File: src/rtl/snake_pkg.sv
`default_nettype none
// ============================================================================
// Module   : snake_pkg
// Purpose  : Shared direction/state types and the opposite-direction helper
//            for the snake game sequencer.
// Revision : 1.0 - initial release
// ============================================================================
package snake_pkg;

   typedef enum logic [1:0] {
      DIR_RIGHT = 2'b00,
      DIR_DOWN  = 2'b01,
      DIR_UP    = 2'b10,
      DIR_LEFT  = 2'b11
   } dir_t;

   typedef enum logic [2:0] {
      ST_IDLE  = 3'd0,
      ST_RUN   = 3'd1,
      ST_MOVE  = 3'd2,
      ST_CHECK = 3'd3,
      ST_OVER  = 3'd4
   } seq_state_t;

   // The encoding pairs opposites as bitwise complements (00/11, 01/10).
   function automatic dir_t opposite_dir(input dir_t d);
      return dir_t'(~d);
   endfunction

endpackage
`default_nettype wire

File: src/rtl/snake_step_timer.sv
`default_nettype none
// ============================================================================
// Module   : snake_step_timer
// Purpose  : Game-step period counter. With SNAKE_SPEEDUP_EN defined the
//            period shrinks per speed level down to MIN_DIV.
// Revision : 1.0 - initial release
// ============================================================================
module snake_step_timer #(
   parameter int unsigned TICK_DIV   = 25000000,
   parameter int unsigned MIN_DIV    = 5000000,
   parameter int unsigned SPEED_STEP = 2500000
) (
   input  logic        clk,
   input  logic        reset_n,
   input  logic        clear,
   input  logic        enable,
   input  logic [3:0]  speed_level,
   output logic        tick,
   output logic [31:0] period
);

   logic [31:0] r_count;

`ifdef SNAKE_SPEEDUP_EN
   logic [31:0] w_reduce;

   always_comb begin
      w_reduce = 32'(speed_level) * SPEED_STEP;
      // Clamp to MIN_DIV, including reductions that exceed TICK_DIV outright.
      if ((w_reduce < TICK_DIV) && ((TICK_DIV - w_reduce) > MIN_DIV))
         period = TICK_DIV - w_reduce;
      else
         period = MIN_DIV;
   end
`else
   logic w_unused_cfg;
   assign w_unused_cfg = ^{speed_level, MIN_DIV, SPEED_STEP};
   assign period       = TICK_DIV;
`endif

   assign tick = enable && (r_count >= (period - 32'd1));

   always_ff @(posedge clk or negedge reset_n) begin
      if (!reset_n)
         r_count <= '0;
      else if (clear || tick)
         r_count <= '0;
      else if (enable)
         r_count <= r_count + 32'd1;
   end

endmodule
`default_nettype wire

File: src/rtl/snake_game_seq.sv
`default_nettype none
// ============================================================================
// Module   : snake_game_seq
// Purpose  : Snake game step sequencer (IDLE/RUN/MOVE/CHECK/OVER) with
//            direction filtering, scoring and optional SNAKE_SPEEDUP_EN.
// Revision : 1.0 - initial release
// ============================================================================
module snake_game_seq
   import snake_pkg::*;
#(
   parameter int unsigned TICK_DIV         = 25000000,
   parameter int unsigned MIN_DIV          = 5000000,
   parameter int unsigned SPEED_STEP       = 2500000,
   parameter int unsigned APPLES_PER_LEVEL = 4,
   parameter int unsigned SCORE_W          = 8
) (
   input  logic               clk,
   input  logic               reset_n,
   input  logic               start,
   input  logic               pause,
   input  logic               dir_req_valid,
   input  logic [1:0]         dir_req,
   input  logic               collision,
   input  logic               apple_eaten,
   output logic               step,
   output logic [1:0]         cur_dir,
   output logic               grow,
   output logic [SCORE_W-1:0] score,
   output logic [3:0]         speed_level,
   output logic               game_over
);

   seq_state_t         r_state;
   dir_t               r_pending;
   dir_t               r_cur_dir;
   logic               r_step;
   logic               r_grow;
   logic               r_game_over;
   logic [SCORE_W-1:0] r_score;

   logic        w_tick;
   logic [31:0] w_unused_period;
   logic        w_clear;
   logic        w_enable;
   logic        w_dir_accept;

   assign w_clear      = (r_state == ST_IDLE) && start;
   assign w_enable     = (r_state == ST_RUN) && !pause;
   assign w_dir_accept = dir_req_valid && (r_state != ST_OVER) &&
                         (dir_t'(dir_req) != opposite_dir(r_cur_dir));

   snake_step_timer #(
      .TICK_DIV   (TICK_DIV),
      .MIN_DIV    (MIN_DIV),
      .SPEED_STEP (SPEED_STEP)
   ) u_step_timer (
      .clk         (clk),
      .reset_n     (reset_n),
      .clear       (w_clear),
      .enable      (w_enable),
      .speed_level (speed_level),
      .tick        (w_tick),
      .period      (w_unused_period)
   );

   always_ff @(posedge clk or negedge reset_n) begin
      if (!reset_n) begin
         r_state     <= ST_IDLE;
         r_pending   <= DIR_RIGHT;
         r_cur_dir   <= DIR_RIGHT;
         r_step      <= 1'b0;
         r_grow      <= 1'b0;
         r_game_over <= 1'b0;
         r_score     <= '0;
      end else begin
         r_step <= 1'b0;
         r_grow <= 1'b0;
         if (w_dir_accept)
            r_pending <= dir_t'(dir_req);
         case (r_state)
            ST_IDLE: begin
               if (start)
                  r_state <= ST_RUN;
            end
            ST_RUN: begin
               // Outputs are registered, so step and cur_dir go live with MOVE.
               if (w_tick) begin
                  r_state   <= ST_MOVE;
                  r_step    <= 1'b1;
                  r_cur_dir <= r_pending;
               end
            end
            ST_MOVE: begin
               r_state <= ST_CHECK;
            end
            ST_CHECK: begin
               if (collision) begin
                  r_state     <= ST_OVER;
                  r_game_over <= 1'b1;
               end else begin
                  r_state <= ST_RUN;
                  if (apple_eaten) begin
                     r_grow <= 1'b1;
                     if (r_score != {SCORE_W{1'b1}})
                        r_score <= r_score + SCORE_W'(1);
                  end
               end
            end
            ST_OVER: begin
               if (start) begin
                  r_state     <= ST_IDLE;
                  r_game_over <= 1'b0;
                  r_score     <= '0;
               end
            end
            default: r_state <= ST_IDLE;
         endcase
      end
   end

`ifdef SNAKE_SPEEDUP_EN
   logic [3:0]  r_speed;
   logic [31:0] r_apple_cnt;
   logic        w_grow_evt;

   assign w_grow_evt = (r_state == ST_CHECK) && !collision && apple_eaten;

   always_ff @(posedge clk or negedge reset_n) begin
      if (!reset_n) begin
         r_speed     <= 4'd0;
         r_apple_cnt <= 32'd0;
      end else if ((r_state == ST_OVER) && start) begin
         r_speed     <= 4'd0;
         r_apple_cnt <= 32'd0;
      end else if (w_grow_evt) begin
         if (r_apple_cnt >= (APPLES_PER_LEVEL - 32'd1)) begin
            r_apple_cnt <= 32'd0;
            if (r_speed != 4'hF)
               r_speed <= r_speed + 4'd1;
         end else begin
            r_apple_cnt <= r_apple_cnt + 32'd1;
         end
      end
   end

   assign speed_level = r_speed;
`else
   logic w_unused_cfg;
   assign w_unused_cfg = ^APPLES_PER_LEVEL;
   assign speed_level  = 4'd0;
`endif

   assign step      = r_step;
   assign cur_dir   = r_cur_dir;
   assign grow      = r_grow;
   assign score     = r_score;
   assign game_over = r_game_over;

endmodule
`default_nettype wire

File: config.mk
export PLATFORM = asap7
export DESIGN_NAME = snake_game_seq
export DESIGN_NICKNAME = d
export VERILOG_FILES = /design/src/rtl/snake_pkg.sv /design/src/rtl/snake_step_timer.sv /design/src/rtl/snake_game_seq.sv
export SDC_FILE = /design/constraint.sdc
export NUM_CORES = 1
export LEC_CHECK = 0
export BUFFER_PORTS_ARGS = -buffer_cell BUFx2_ASAP7_75t_R
export CAP_MARGIN = 10
export CORE_MARGIN = 1.2
export CORE_UTILIZATION = 25
export CORNER = WC
export CTS_BUF_LIST = BUFx2_ASAP7_75t_R BUFx4_ASAP7_75t_R BUFx8_ASAP7_75t_R
export DETAILED_ROUTE_END_ITERATION = 12
export PLACE_DENSITY = 0.41
export REMOVE_ABC_BUFFERS = 1
export SLEW_MARGIN = 20
export SYNTH_ARGS = -nofsm -noshare
export SYNTH_HDL_FRONTEND = slang
export SYNTH_SLANG_ARGS = --single-unit
File: constraint.sdc
# times in ps, capacitances in fF
create_clock -name clk -period 1365 [get_ports clk]
set_input_delay 136.5 -clock clk [delete_from_list [all_inputs] [get_ports clk]]
set_output_delay 136.5 -clock clk [all_outputs]
set_load 1 [all_outputs]
==> out/qor.txt, run 1 <==
Final Hold Fails = 0
Critical path cell sequence = OR4x1 > OR3x1 > AOI21x1 > AOI211x1 > BUFx2 > OA211x2
Worst-case reg-to-reg path depth = 6
Top cells by area, synth = DFFASRHQNx1 46%, OR3x1 5.3%, OAI21x1 4.8%
Drt first pass iters = 6
Leading area contributor after synthesis = DFFASRHQNx1
Tcrit/Tclk final = 0.395
Yosys top cell area share = 0.457
CP Max Fanout = 26
Vias = 2,785
Highest Clock Rate = 1.85 GHz
Unique cell type count in the Yosys netlist = 29
Total setup buffers inserted after CTS = 0
FF-to-FF End = u_step_timer.r_count[2]
Final TNS setup = 0 ps
Synth-to-Final Area Change = 14.3%
Slowest-stage cell, CP = DFFASRHQNx1
Max capacitance violation total = 0
Buf+Inv Stages, Crit Path = 1
Leakage power = 447 nW
Share of cells above drive strength 1 = 0.243
Die area = 233 um^2
Core ar. = 162 um^2
Initial Util = 0.255
Placement Rows = 47
CTS resizes = 0
Sequential area share after synthesis = 0.457
Vias in the first global route = 2,517
Most used DFF post-synth = DFFASRHQNx1
Clock Latency Late Sink = 86 ps
Syn Inst Count = 282
PwrDens = 1910 nW/um^2
Initial DRC Count = 43
Final Power = 0.0000904 W
Critical path class = reg -> reg
WP data arrival = 617 ps
Psw = 0.0000323 W
ANT cells = 0
Sequential power share = 0.461
Hold Path Class = in -> async
Clock Tree Buf Depth = 2
Detailed Place HPWL = 577 um
Most frequent cells in the layout = 50 x DFFASRHQNx1, 50 x TIEHIx1, 26 x INVx1
Chip Height = 15.3 um
Vias per cell = 6.33
CTS tree = built
Post-CTS Hold Buffers = 0
ANT nets after route = 0
CP required = 1443 ps
I/O Pins = 26
Min cycle time layout = 539 ps
Synth warn = 1
Drc violations = 0
CP peak stage delay = 119 ps
Root Buffer = BUFx4
Worst Clk Skew = 6.81 ps
NumNets Final = 355
Max-slew violation count = 0
Post-Route WL = 804 um
Seq cells post-synth = 50
Final Setup Violations = 0
Clock sinks = 50
GRT Residual Overflow = 0
Die width = 15.3 um
Post-Syn Area = 41.5 um^2
GPL Wtd Cong = 0.544
Peak supply drop = 0.000457 V
Critical path's top delay family = compound AO/OA/AOI/OAI gates
IO buf count = 21
CTS Buf Count = 5
Clk slew on worst S/H paths = 42 ps
Largest net degree at the start of global routing = 30
Status = completed
Max_slew headroom = 0.376
Avg Inst Size Synth = 0.147 um^2
Synth async-reset ratio = 1.00
Clock power frac = 0.201
First-pass GRT wire length = 1300 um
Reg2Reg Setup Slack = 826 ps
Setup crit start kind = flip-flop
Logic pwr share = 0.338
Cell-internal power = 0.0000576 W
WL/cell = 1.83 um
Gr usage total = 0.0443
Unrepaired setup endpoints after global routing = no
H-tree levels = 2
Slew @ Worst Pin = 200 ps
RR Startpoint = u_step_timer.r_count[21]
Worst setup EP type = flip-flop
Sw frac = 0.357
-- cell families after synthesis --
family / after synthesis / share of synthesized area
buffers and inverters: 44 / 0.0643
other: 2 / 0.00211
xor gates and xnor gates: 13 / 0.0503
AOI/OAI and AO/OA: 53 / 0.154
DFF: 50 / 0.457
and+or+nand+nor: 120 / 0.273
-- power groups by stage --
stage / registers, W / logic (W) / clock network, W
floorplan: 0.0000415 / 0.0000241 / 0
global placement: 0.0000426 / 0.0000309 / 0
detailed placement: 0.0000426 / 0.0000310 / 0
CTS: 0.0000418 / 0.0000311 / 0.0000191
global route: 0.0000424 / 0.0000328 / 0.0000202
finish: 0.0000417 / 0.0000305 / 0.0000182
-- through the flow --
stage                     std cells  cell area [um^2]   util  hold slack (ps)  setup WS (ps)
after global placement          433              46.6  0.287             86.1            830
after detailed placement        433              46.6  0.287             86.8            830
after floorplan                 316              42.2      -             81.3            790
after CTS                       440              47.4  0.292             78.0            822
final                           440              47.4  0.292             75.9            826
after global routing            440              47.4  0.292             73.9            806
-- synthesized netlist by cell type, drive strengths merged (2+ instances only) --
| cell | instances |
|---|---|
| AO211 | 3 |
| AOI211 | 2 |
| XOR2 | 8 |
| AND4 | 9 |
| OR4 | 14 |
| OR3 | 25 |
| DFFASRHQN | 50 |
| OR5 | 9 |
| AO21 | 10 |
| XNOR2 | 5 |
| INV | 26 |
| AND3 | 19 |
| AND2 | 14 |
| NOR2 | 5 |
| AOI21 | 10 |
| NAND3 | 2 |
| NAND2 | 8 |
| AND5 | 2 |
| OA21 | 7 |
| OA211 | 3 |
| OAI21 | 17 |
| OR2 | 13 |
| BUF | 18 |
-- cell type report --
type                    instances  area, um^2
repair buffers                 23        1.68
clock inverters                 1      0.0729
multi-input cells             186        19.8
fillers                       772         115
flip-flops and latches         50        19.0
well taps                      94        2.74
inverters                      26        1.14
clock buffers                   6       0.685
tie cells                      54        2.36
-- flip-flops by register name, indices dropped and copies added (netlist names) --
signal and cells:
score 8, step 1, game_over 1, u_step_timer.r_count 32, r_pending 2, cur_dir 2
grow 1, r_state 3
-- per-layer routing --
metal	share of wire	GRT usage	up-vias	routed length (um)
M1	-	-	1059	-
M2	0.45	0.107	1614	360
M3	0.47	0.0813	100	374
M4	0.071	0.0176	12	57
M5	0.015	0.0116	0	12
M6	0	0	0	0
M7	0	0	-	0
-- worst max-delay path by stage --
stage | start | end | slack [ps] | depth (start not counted)
2_1_floorplan | u_step_timer.r_count[21] | u_step_timer.r_count[2] | 790 | 5
3_3_place_gp | u_step_timer.r_count[21] | u_step_timer.r_count[2] | 830 | 6
3_5_place_dp | pause | u_step_timer.r_count[19] | 830 | 6
4_1_cts | u_step_timer.r_count[21] | u_step_timer.r_count[2] | 822 | 6
5_1_grt | u_step_timer.r_count[21] | u_step_timer.r_count[2] | 806 | 6
6_report | u_step_timer.r_count[21] | u_step_timer.r_count[2] | 826 | 6
No activity file was read; power rests on OpenSTA's default activity.
==> inputs of run 2 (changes only) <==
--- a/config.mk
+++ b/config.mk
@@ -12,7 +12,7 @@
 export CORNER = WC
 export CTS_BUF_LIST = BUFx2_ASAP7_75t_R BUFx4_ASAP7_75t_R BUFx8_ASAP7_75t_R
 export DETAILED_ROUTE_END_ITERATION = 12
-export PLACE_DENSITY = 0.41
+export PLACE_DENSITY = 0.42
 export REMOVE_ABC_BUFFERS = 1
 export SLEW_MARGIN = 20
 export SYNTH_ARGS = -nofsm -noshare
==> constraint.sdc (replaced) <==
# times in ps, capacitances in fF
create_clock -name clk -period 440 [get_ports clk]
set_input_delay 44 -clock clk [delete_from_list [all_inputs] [get_ports clk]]
set_output_delay 44 -clock clk [all_outputs]
set_load 1 [all_outputs]
==> run 2 against run 1 <==
  * The run now ends with setup timing unresolved
  * Critical endpoint is now u_step_timer.r_count[28]
  * First-iteration DRC count increased by 77%
  * Fmax increased by 15%
  * Clock skew down 0.11 ps
  * Critical path type unchanged
  * Design area rose by 12%
  * Register-to-register slack worse by 850 ps
  * Hold slack got worse by 71 ps
  * Final cell count up 17%
  * Die area unchanged
  * Worst setup slack lost 850 ps
  * Sequential power increased to 2.9 times the previous value
  * Via count up 9.2%
  * Flip-flop and latch count did not move
==> out/qor.txt, run 2 (same netlist as run 1, synthesis figures left out) <==
Clk slew on worst S/H paths = 44 ps
CP required = 499 ps
Die area = 233 um^2
Gr usage total = 0.0473
Max reg flops = 32
M3 WL = 411 um
Initial Util = 0.255
GRT Residual Overflow = 0
Drt first pass iters = 4
Worst hold start = start
WP data arrival = 528 ps
Status = finished, violations left
Post-place instance area = 51.2 um^2
First-pass GRT wire length = 1390 um
Share of cells above drive strength 1 = 0.379
Slew @ Worst Pin = 137 ps
Hold Path Class = in -> reg
Post-Route WL = 875 um
Vias per cell = 5.93
ANT cells = 0
Final Setup Violations = 9
Tcrit/Tclk final = 1.07
Clock Tree Buf Depth = 2
Root Buffer = BUFx4
Final hold slack = 4.73 ps
I/O Pins = 26
Drc violations = 0
Largest net degree at the start of global routing = 29
Worst-case reg-to-reg path depth = 5
Clock Latency Late Sink = 87 ps
Die width = 15.3 um
Worst setup EP type = flip-flop
Final Hold Fails = 0
Vias = 3,042
Design area = 53.1 um^2
Peak supply drop = 0.00153 V
RR Startpoint = u_step_timer.r_count[11]
Vias in the first global route = 2,772
Chip Height = 15.3 um
GR Util M2 = 0.112
IO buf count = 21
Min cycle time layout = 469 ps
Busiest grt layer = M2
Leakage power = 565 nW
Hold worst-path end = r_state[2]
PwrDens = 5640 nW/um^2
Wl on M2 = 394 um
Core ar. = 162 um^2
Setup crit start kind = flip-flop
Violated checks = setup timing
GPL Wtd Cong = 0.545
Detail Route M4 WL = 53 um
GR Util M4 = 0.0163
Detailed Place HPWL = 650 um
Clock sinks = 50
Worst setup margin = -29.2 ps
Critical path class = reg -> reg
Worst Clk Skew = 6.70 ps
H-tree levels = 2
M3 Use GR = 0.0886
Commonest non-fill, non-tap cell in the layout = BUFx2
Synth-to-Final Area Change = 28.0%
# fillers = 804
CP Max Fanout = 4
Unrepaired setup endpoints after global routing = yes
CTS tree = built
Placement Rows = 47
Max_slew headroom = 0.572
Highest Clock Rate = 2.13 GHz
Max capacitance violation total = 0
CTS Buf Count = 5
Reg2Reg Setup Slack = -29 ps
Hold Path Stages = 3
Most frequent cells in the layout = 88 x BUFx2, 50 x DFFASRHQNx1, 50 x TIEHIx1
Top reg by flops = u_step_timer.r_count
FF-to-FF End = u_step_timer.r_count[28]
Initial DRC Count = 76
WL/cell = 1.71 um
ANT nets after route = 0
Max-slew violation count = 0
NumNets Final = 427
==> run 2: changes by cell type in the layout (fill, tap and decap cells not counted), sizes merged <==
cell	change
INV	+1
BUF	+72
==> run 2: worst max-delay path by stage <==
| stage | startpoint | end | slack (ps) | cells past startpoint |
|---|---|---|---|---|
| finish | u_step_timer.r_count[11] | u_step_timer.r_count[28] | -29 | 5 |
| global route | u_step_timer.r_count[14] | u_step_timer.r_count[28] | -41 | 5 |
| CTS | u_step_timer.r_count[11] | u_step_timer.r_count[30] | -28 | 5 |
| detailed placement | u_step_timer.r_count[15] | u_step_timer.r_count[30] | -34 | 5 |
| global placement | u_step_timer.r_count[15] | u_step_timer.r_count[28] | -29 | 5 |
| floorplan | u_step_timer.r_count[21] | u_step_timer.r_count[2] | -135 | 5 |
==> run 2: report_power, final <==
part	internal, W	switching, W	total, W
Sequential	0.000106	0.0000137	0.000120
Combinational	0.0000652	0.0000592	0.000125
Clock	0.0000196	0.0000350	0.0000546
Total	0.000191	0.000108	0.000299
==> run 2: critical path, stage by stage, from the launching register on <==
cell and delay, ps:
DFFASRHQNx1 99, OR5x1 86, OR5x1 77, OR5x1 93
OR4x1 68, AOI21x1 20
==> run 2: per-stage QoR <==
stage               total power [W]  worst slack [ps]  cells   util  TNS, ps
floorplan                  0.000203              -135    316      -    -2849
global placement           0.000247             -29.0    492  0.315     -102
detailed placement         0.000247             -34.1    492  0.315     -145
CTS                        0.000303             -28.3    510  0.324     -131
global route               0.000315             -41.1    513  0.327     -236
finish                     0.000299             -29.2    513  0.327    -97.5
==> run 2: layout make-up <==
| class | instances | area, um^2 | share of cell area |
|---|---|---|---|
| Tie cell | 54 | 2.36 | 0.0445 |
| Inverter | 26 | 1.14 | 0.0214 |
| Timing Repair Buffer | 95 | 7.30 | 0.138 |
| Clock inverter | 2 | 0.160 | 0.00302 |
| Clock buffer | 6 | 0.583 | 0.0110 |
| Tap cell | 94 | 2.74 | 0.0516 |
| Multi-Input combinational cell | 186 | 19.8 | 0.374 |
| Sequential cell | 50 | 19.0 | 0.357 |
==> run 2: per-layer routing <==
layer	share of wire	vias up
M7	0	-
M3	0.47	101
M2	0.45	1720
M5	0.018	0
M6	0	0
M4	0.061	17
M1	-	1204
==> run 2: what timing repair did <==
action,4_1_cts,5_1_grt
setup buffers,3,2
hold buffers,7,1
hold endpoints to repair,25,1
gates resized for setup,1,5
setup endpoints to repair,12,18
pin swaps,11,8
==> inputs of run 3 (changes only) <==
--- a/config.mk
+++ b/config.mk
@@ -5,6 +5,7 @@
 export SDC_FILE = /design/constraint.sdc
 export NUM_CORES = 1
 export LEC_CHECK = 0
+export ABC_AREA = 1
 export BUFFER_PORTS_ARGS = -buffer_cell BUFx2_ASAP7_75t_R
 export CAP_MARGIN = 10
 export CORE_MARGIN = 1.2
==> run 3 against run 2 <==
  * The flow now finishes without violations
  * Via count about the same
  * Wire length down 1.1%
  * Register-to-register slack better by 33 ps
  * Critical path depth grew 4
  * Fmax grew 7.5%
  * Clock power up 6.0%
  * Flip-flop and latch count is the same
  * Worst setup slack better by 33 ps
  * Synthesized area is 11% higher
  * Power up 16%
  * Hold slack gained 6.2 ps
  * Highest routed layer unchanged
==> out/qor.txt, run 3 <==
CP Max Fanout = 4
FF-to-FF End = u_step_timer.r_count[23]
Top cells by area, synth = DFFASRHQNx1 41%, NOR2x1 10%, NAND2x1 8.9%
CP peak stage delay = 110 ps
Critical path cell sequence = NAND2x1 > NOR2x1 > AOI21x1 > NOR2x2 > INVx3 > NOR2x2 > NAND2x1 > XOR2x2 > NOR2x1
CTS tree = built
GRT Residual Overflow = 0
Drt first pass iters = 2
Die width = 16.0 um
Largest net degree at the start of global routing = 32
Peak supply drop = 0.00160 V
Area occupied by multi-input gates = 23.9 um^2
Slowest-stage cell, CP = DFFASRHQNx1
Max capacitance violation total = 0
Final Non-Filler Cells = 563
Unrepaired setup endpoints after global routing = yes
Synth-to-Final Area Change = 23.1%
Clock Tree Buf Depth = 2
Highest Clock Rate = 2.29 GHz
First-pass GRT wire length = 1390 um
Sequential area share after synthesis = 0.411
Critical path's top delay family = simple AND/OR/NAND/NOR gates
Post-Route WL = 865 um
Synth async-reset ratio = 1.00
Worst Clk Skew = 6.81 ps
PwrDens = 6100 nW/um^2
Max-slew violation count = 0
Final Hold Fails = 0
Post-place instance area = 54.6 um^2
Design area = 56.7 um^2
Vias in the first global route = 2,823
IO buf count = 21
Min cycle time layout = 437 ps
H-tree levels = 2
Vias = 3,045
Clock Latency Late Sink = 86 ps
Core ar. = 179 um^2
NumNets Final = 473
Detailed Place HPWL = 663 um
Status = completed
Clock sinks = 50
Share of cells above drive strength 1 = 0.297
Worst setup margin = 3.44 ps
WP data arrival = 496 ps
Top reg by flops = u_step_timer.r_count
Most frequent cells in the layout = 60 x BUFx2, 51 x NOR2x1, 50 x DFFASRHQNx1, 50 x TIEHIx1, 45 x NAND2x1
Reg2Reg Setup Slack = 3 ps
GPL Wtd Cong = 0.527
Synth warn = 1
RR Startpoint = r_state[2]
Final Setup Violations = 0
Vias per cell = 5.41
Most used DFF post-synth = DFFASRHQNx1
Worst-case reg-to-reg path depth = 9
Critical path class = reg -> reg
Register area = 19.0 um^2
ANT cells = 0
Drc violations = 0
WL/cell = 1.54 um
Setup crit start kind = flip-flop
Avg Inst Size Synth = 0.133 um^2
Leading area contributor after synthesis = DFFASRHQNx1
Die area = 255 um^2
Final Power = 0.000346 W
Buf+Inv Stages, Crit Path = 1
Seq cells post-synth = 50
Hold Path Class = in -> async
CTS Buf Count = 5
ANT nets after route = 0
Max reg flops = 32
Pre-CTS setup slack = 3.13 ps
Most frequent cell after synthesis = NOR2x1
Worst setup EP type = flip-flop
CP required = 499 ps
Gr usage total = 0.0417
Initial DRC Count = 77
Placed instance count = 543
Unique cell type count in the Yosys netlist = 29
Placement Rows = 49
Syn Inst Count = 347
Max_slew headroom = 0.545
Synth top cells by count = 54 x NOR2x1, 50 x DFFASRHQNx1, 47 x NAND2x1
Post-Syn Area = 46.1 um^2
Root Buffer = BUFx4
Initial Util = 0.258
Yosys top cell area share = 0.411
# fillers = 872
Chip Height = 16.0 um
Tcrit/Tclk final = 0.992
I/O Pins = 26
Clk slew on worst S/H paths = 42 ps
Slew @ Worst Pin = 146 ps
Leakage power = 569 nW
Commonest non-fill, non-tap cell in the layout = BUFx2
-- run 3: cell count changes after synthesis, sizes merged, moves of 11 or more --
cell	before	now
NOR2	5	59
OR4	14	0
OR3	25	7
OR2	13	2
NAND2	8	51
INV	26	51
-- run 3: worst max-delay path by stage --
stage	endpoint	slack, ps	startpoint	cells after the start
3_3_place_gp	u_step_timer.r_count[9]	4	r_state[0]	8
3_5_place_dp	u_step_timer.r_count[9]	3	r_state[0]	8
2_1_floorplan	u_step_timer.r_count[24]	-76	u_step_timer.r_count[20]	9
4_1_cts	u_step_timer.r_count[9]	-3	r_state[0]	8
6_report	u_step_timer.r_count[23]	3	r_state[2]	9
5_1_grt	u_step_timer.r_count[23]	-12	r_state[2]	9
-- run 3: metrics by stage --
step	util	setup TNS [ps]	hold WS [ps]
floorplan	-	-1377	15.8
global placement	0.305	0	73.2
detailed placement	0.305	0	72.3
CTS	0.313	-3.20	1.54
global route	0.318	-59.7	6.26
finish	0.318	0	11.0
-- run 3: metal layers --
layer	global-route usage	wire, um
M2	0.100	400
M3	0.0795	409
M4	0.0136	42
M5	0.00971	13
M6	0	0
M7	0	0
-- run 3: final cells by class --
class | count | share of cell area
Multi-Input combinational cell | 232 | 0.421
Timing Repair Buffer | 70 | 0.0964
Tap cell | 98 | 0.0504
Tie cell | 54 | 0.0416
Sequential cell | 50 | 0.334
Inverter | 51 | 0.0421
Clock buffer | 7 | 0.0134
Clock inverter | 1 | 0.00103
-- run 3: timing repair --
action | 4_1_cts | 5_1_grt
endpoints found under the hold margin | 24 | 1
gates cloned | 0 | 1
setup buffers | 0 | 3
resized for setup | 1 | 14
endpoints found under the setup margin | 8 | 31
pin swaps | 0 | 13
hold buffers | 7 | 1
-- run 3: worst register-to-register path: stages (launching register included) --
cell and delay (ps):
DFFASRHQNx1 110, NAND2x1 38, NOR2x1 33, AOI21x1 46
NOR2x2 45, INVx3 27, NOR2x2 29, NAND2x1 24
XOR2x2 44, NOR2x1 15
-- run 3: cell families after synthesis --
| group | share of synthesized area |
|---|---|
| xor gates and xnor gates | 0.0244 |
| buffers and inverters | 0.0750 |
| other | 0.00190 |
| and+or+nand+nor | 0.376 |
| DFF | 0.411 |
| AOI/OAI and AO/OA | 0.112 |
-- run 3: where the power goes --
group,switching (W),internal (W)
sequential,0.0000198,0.000102
clock,0.0000336,0.0000243
combinational,0.0000898,0.0000756
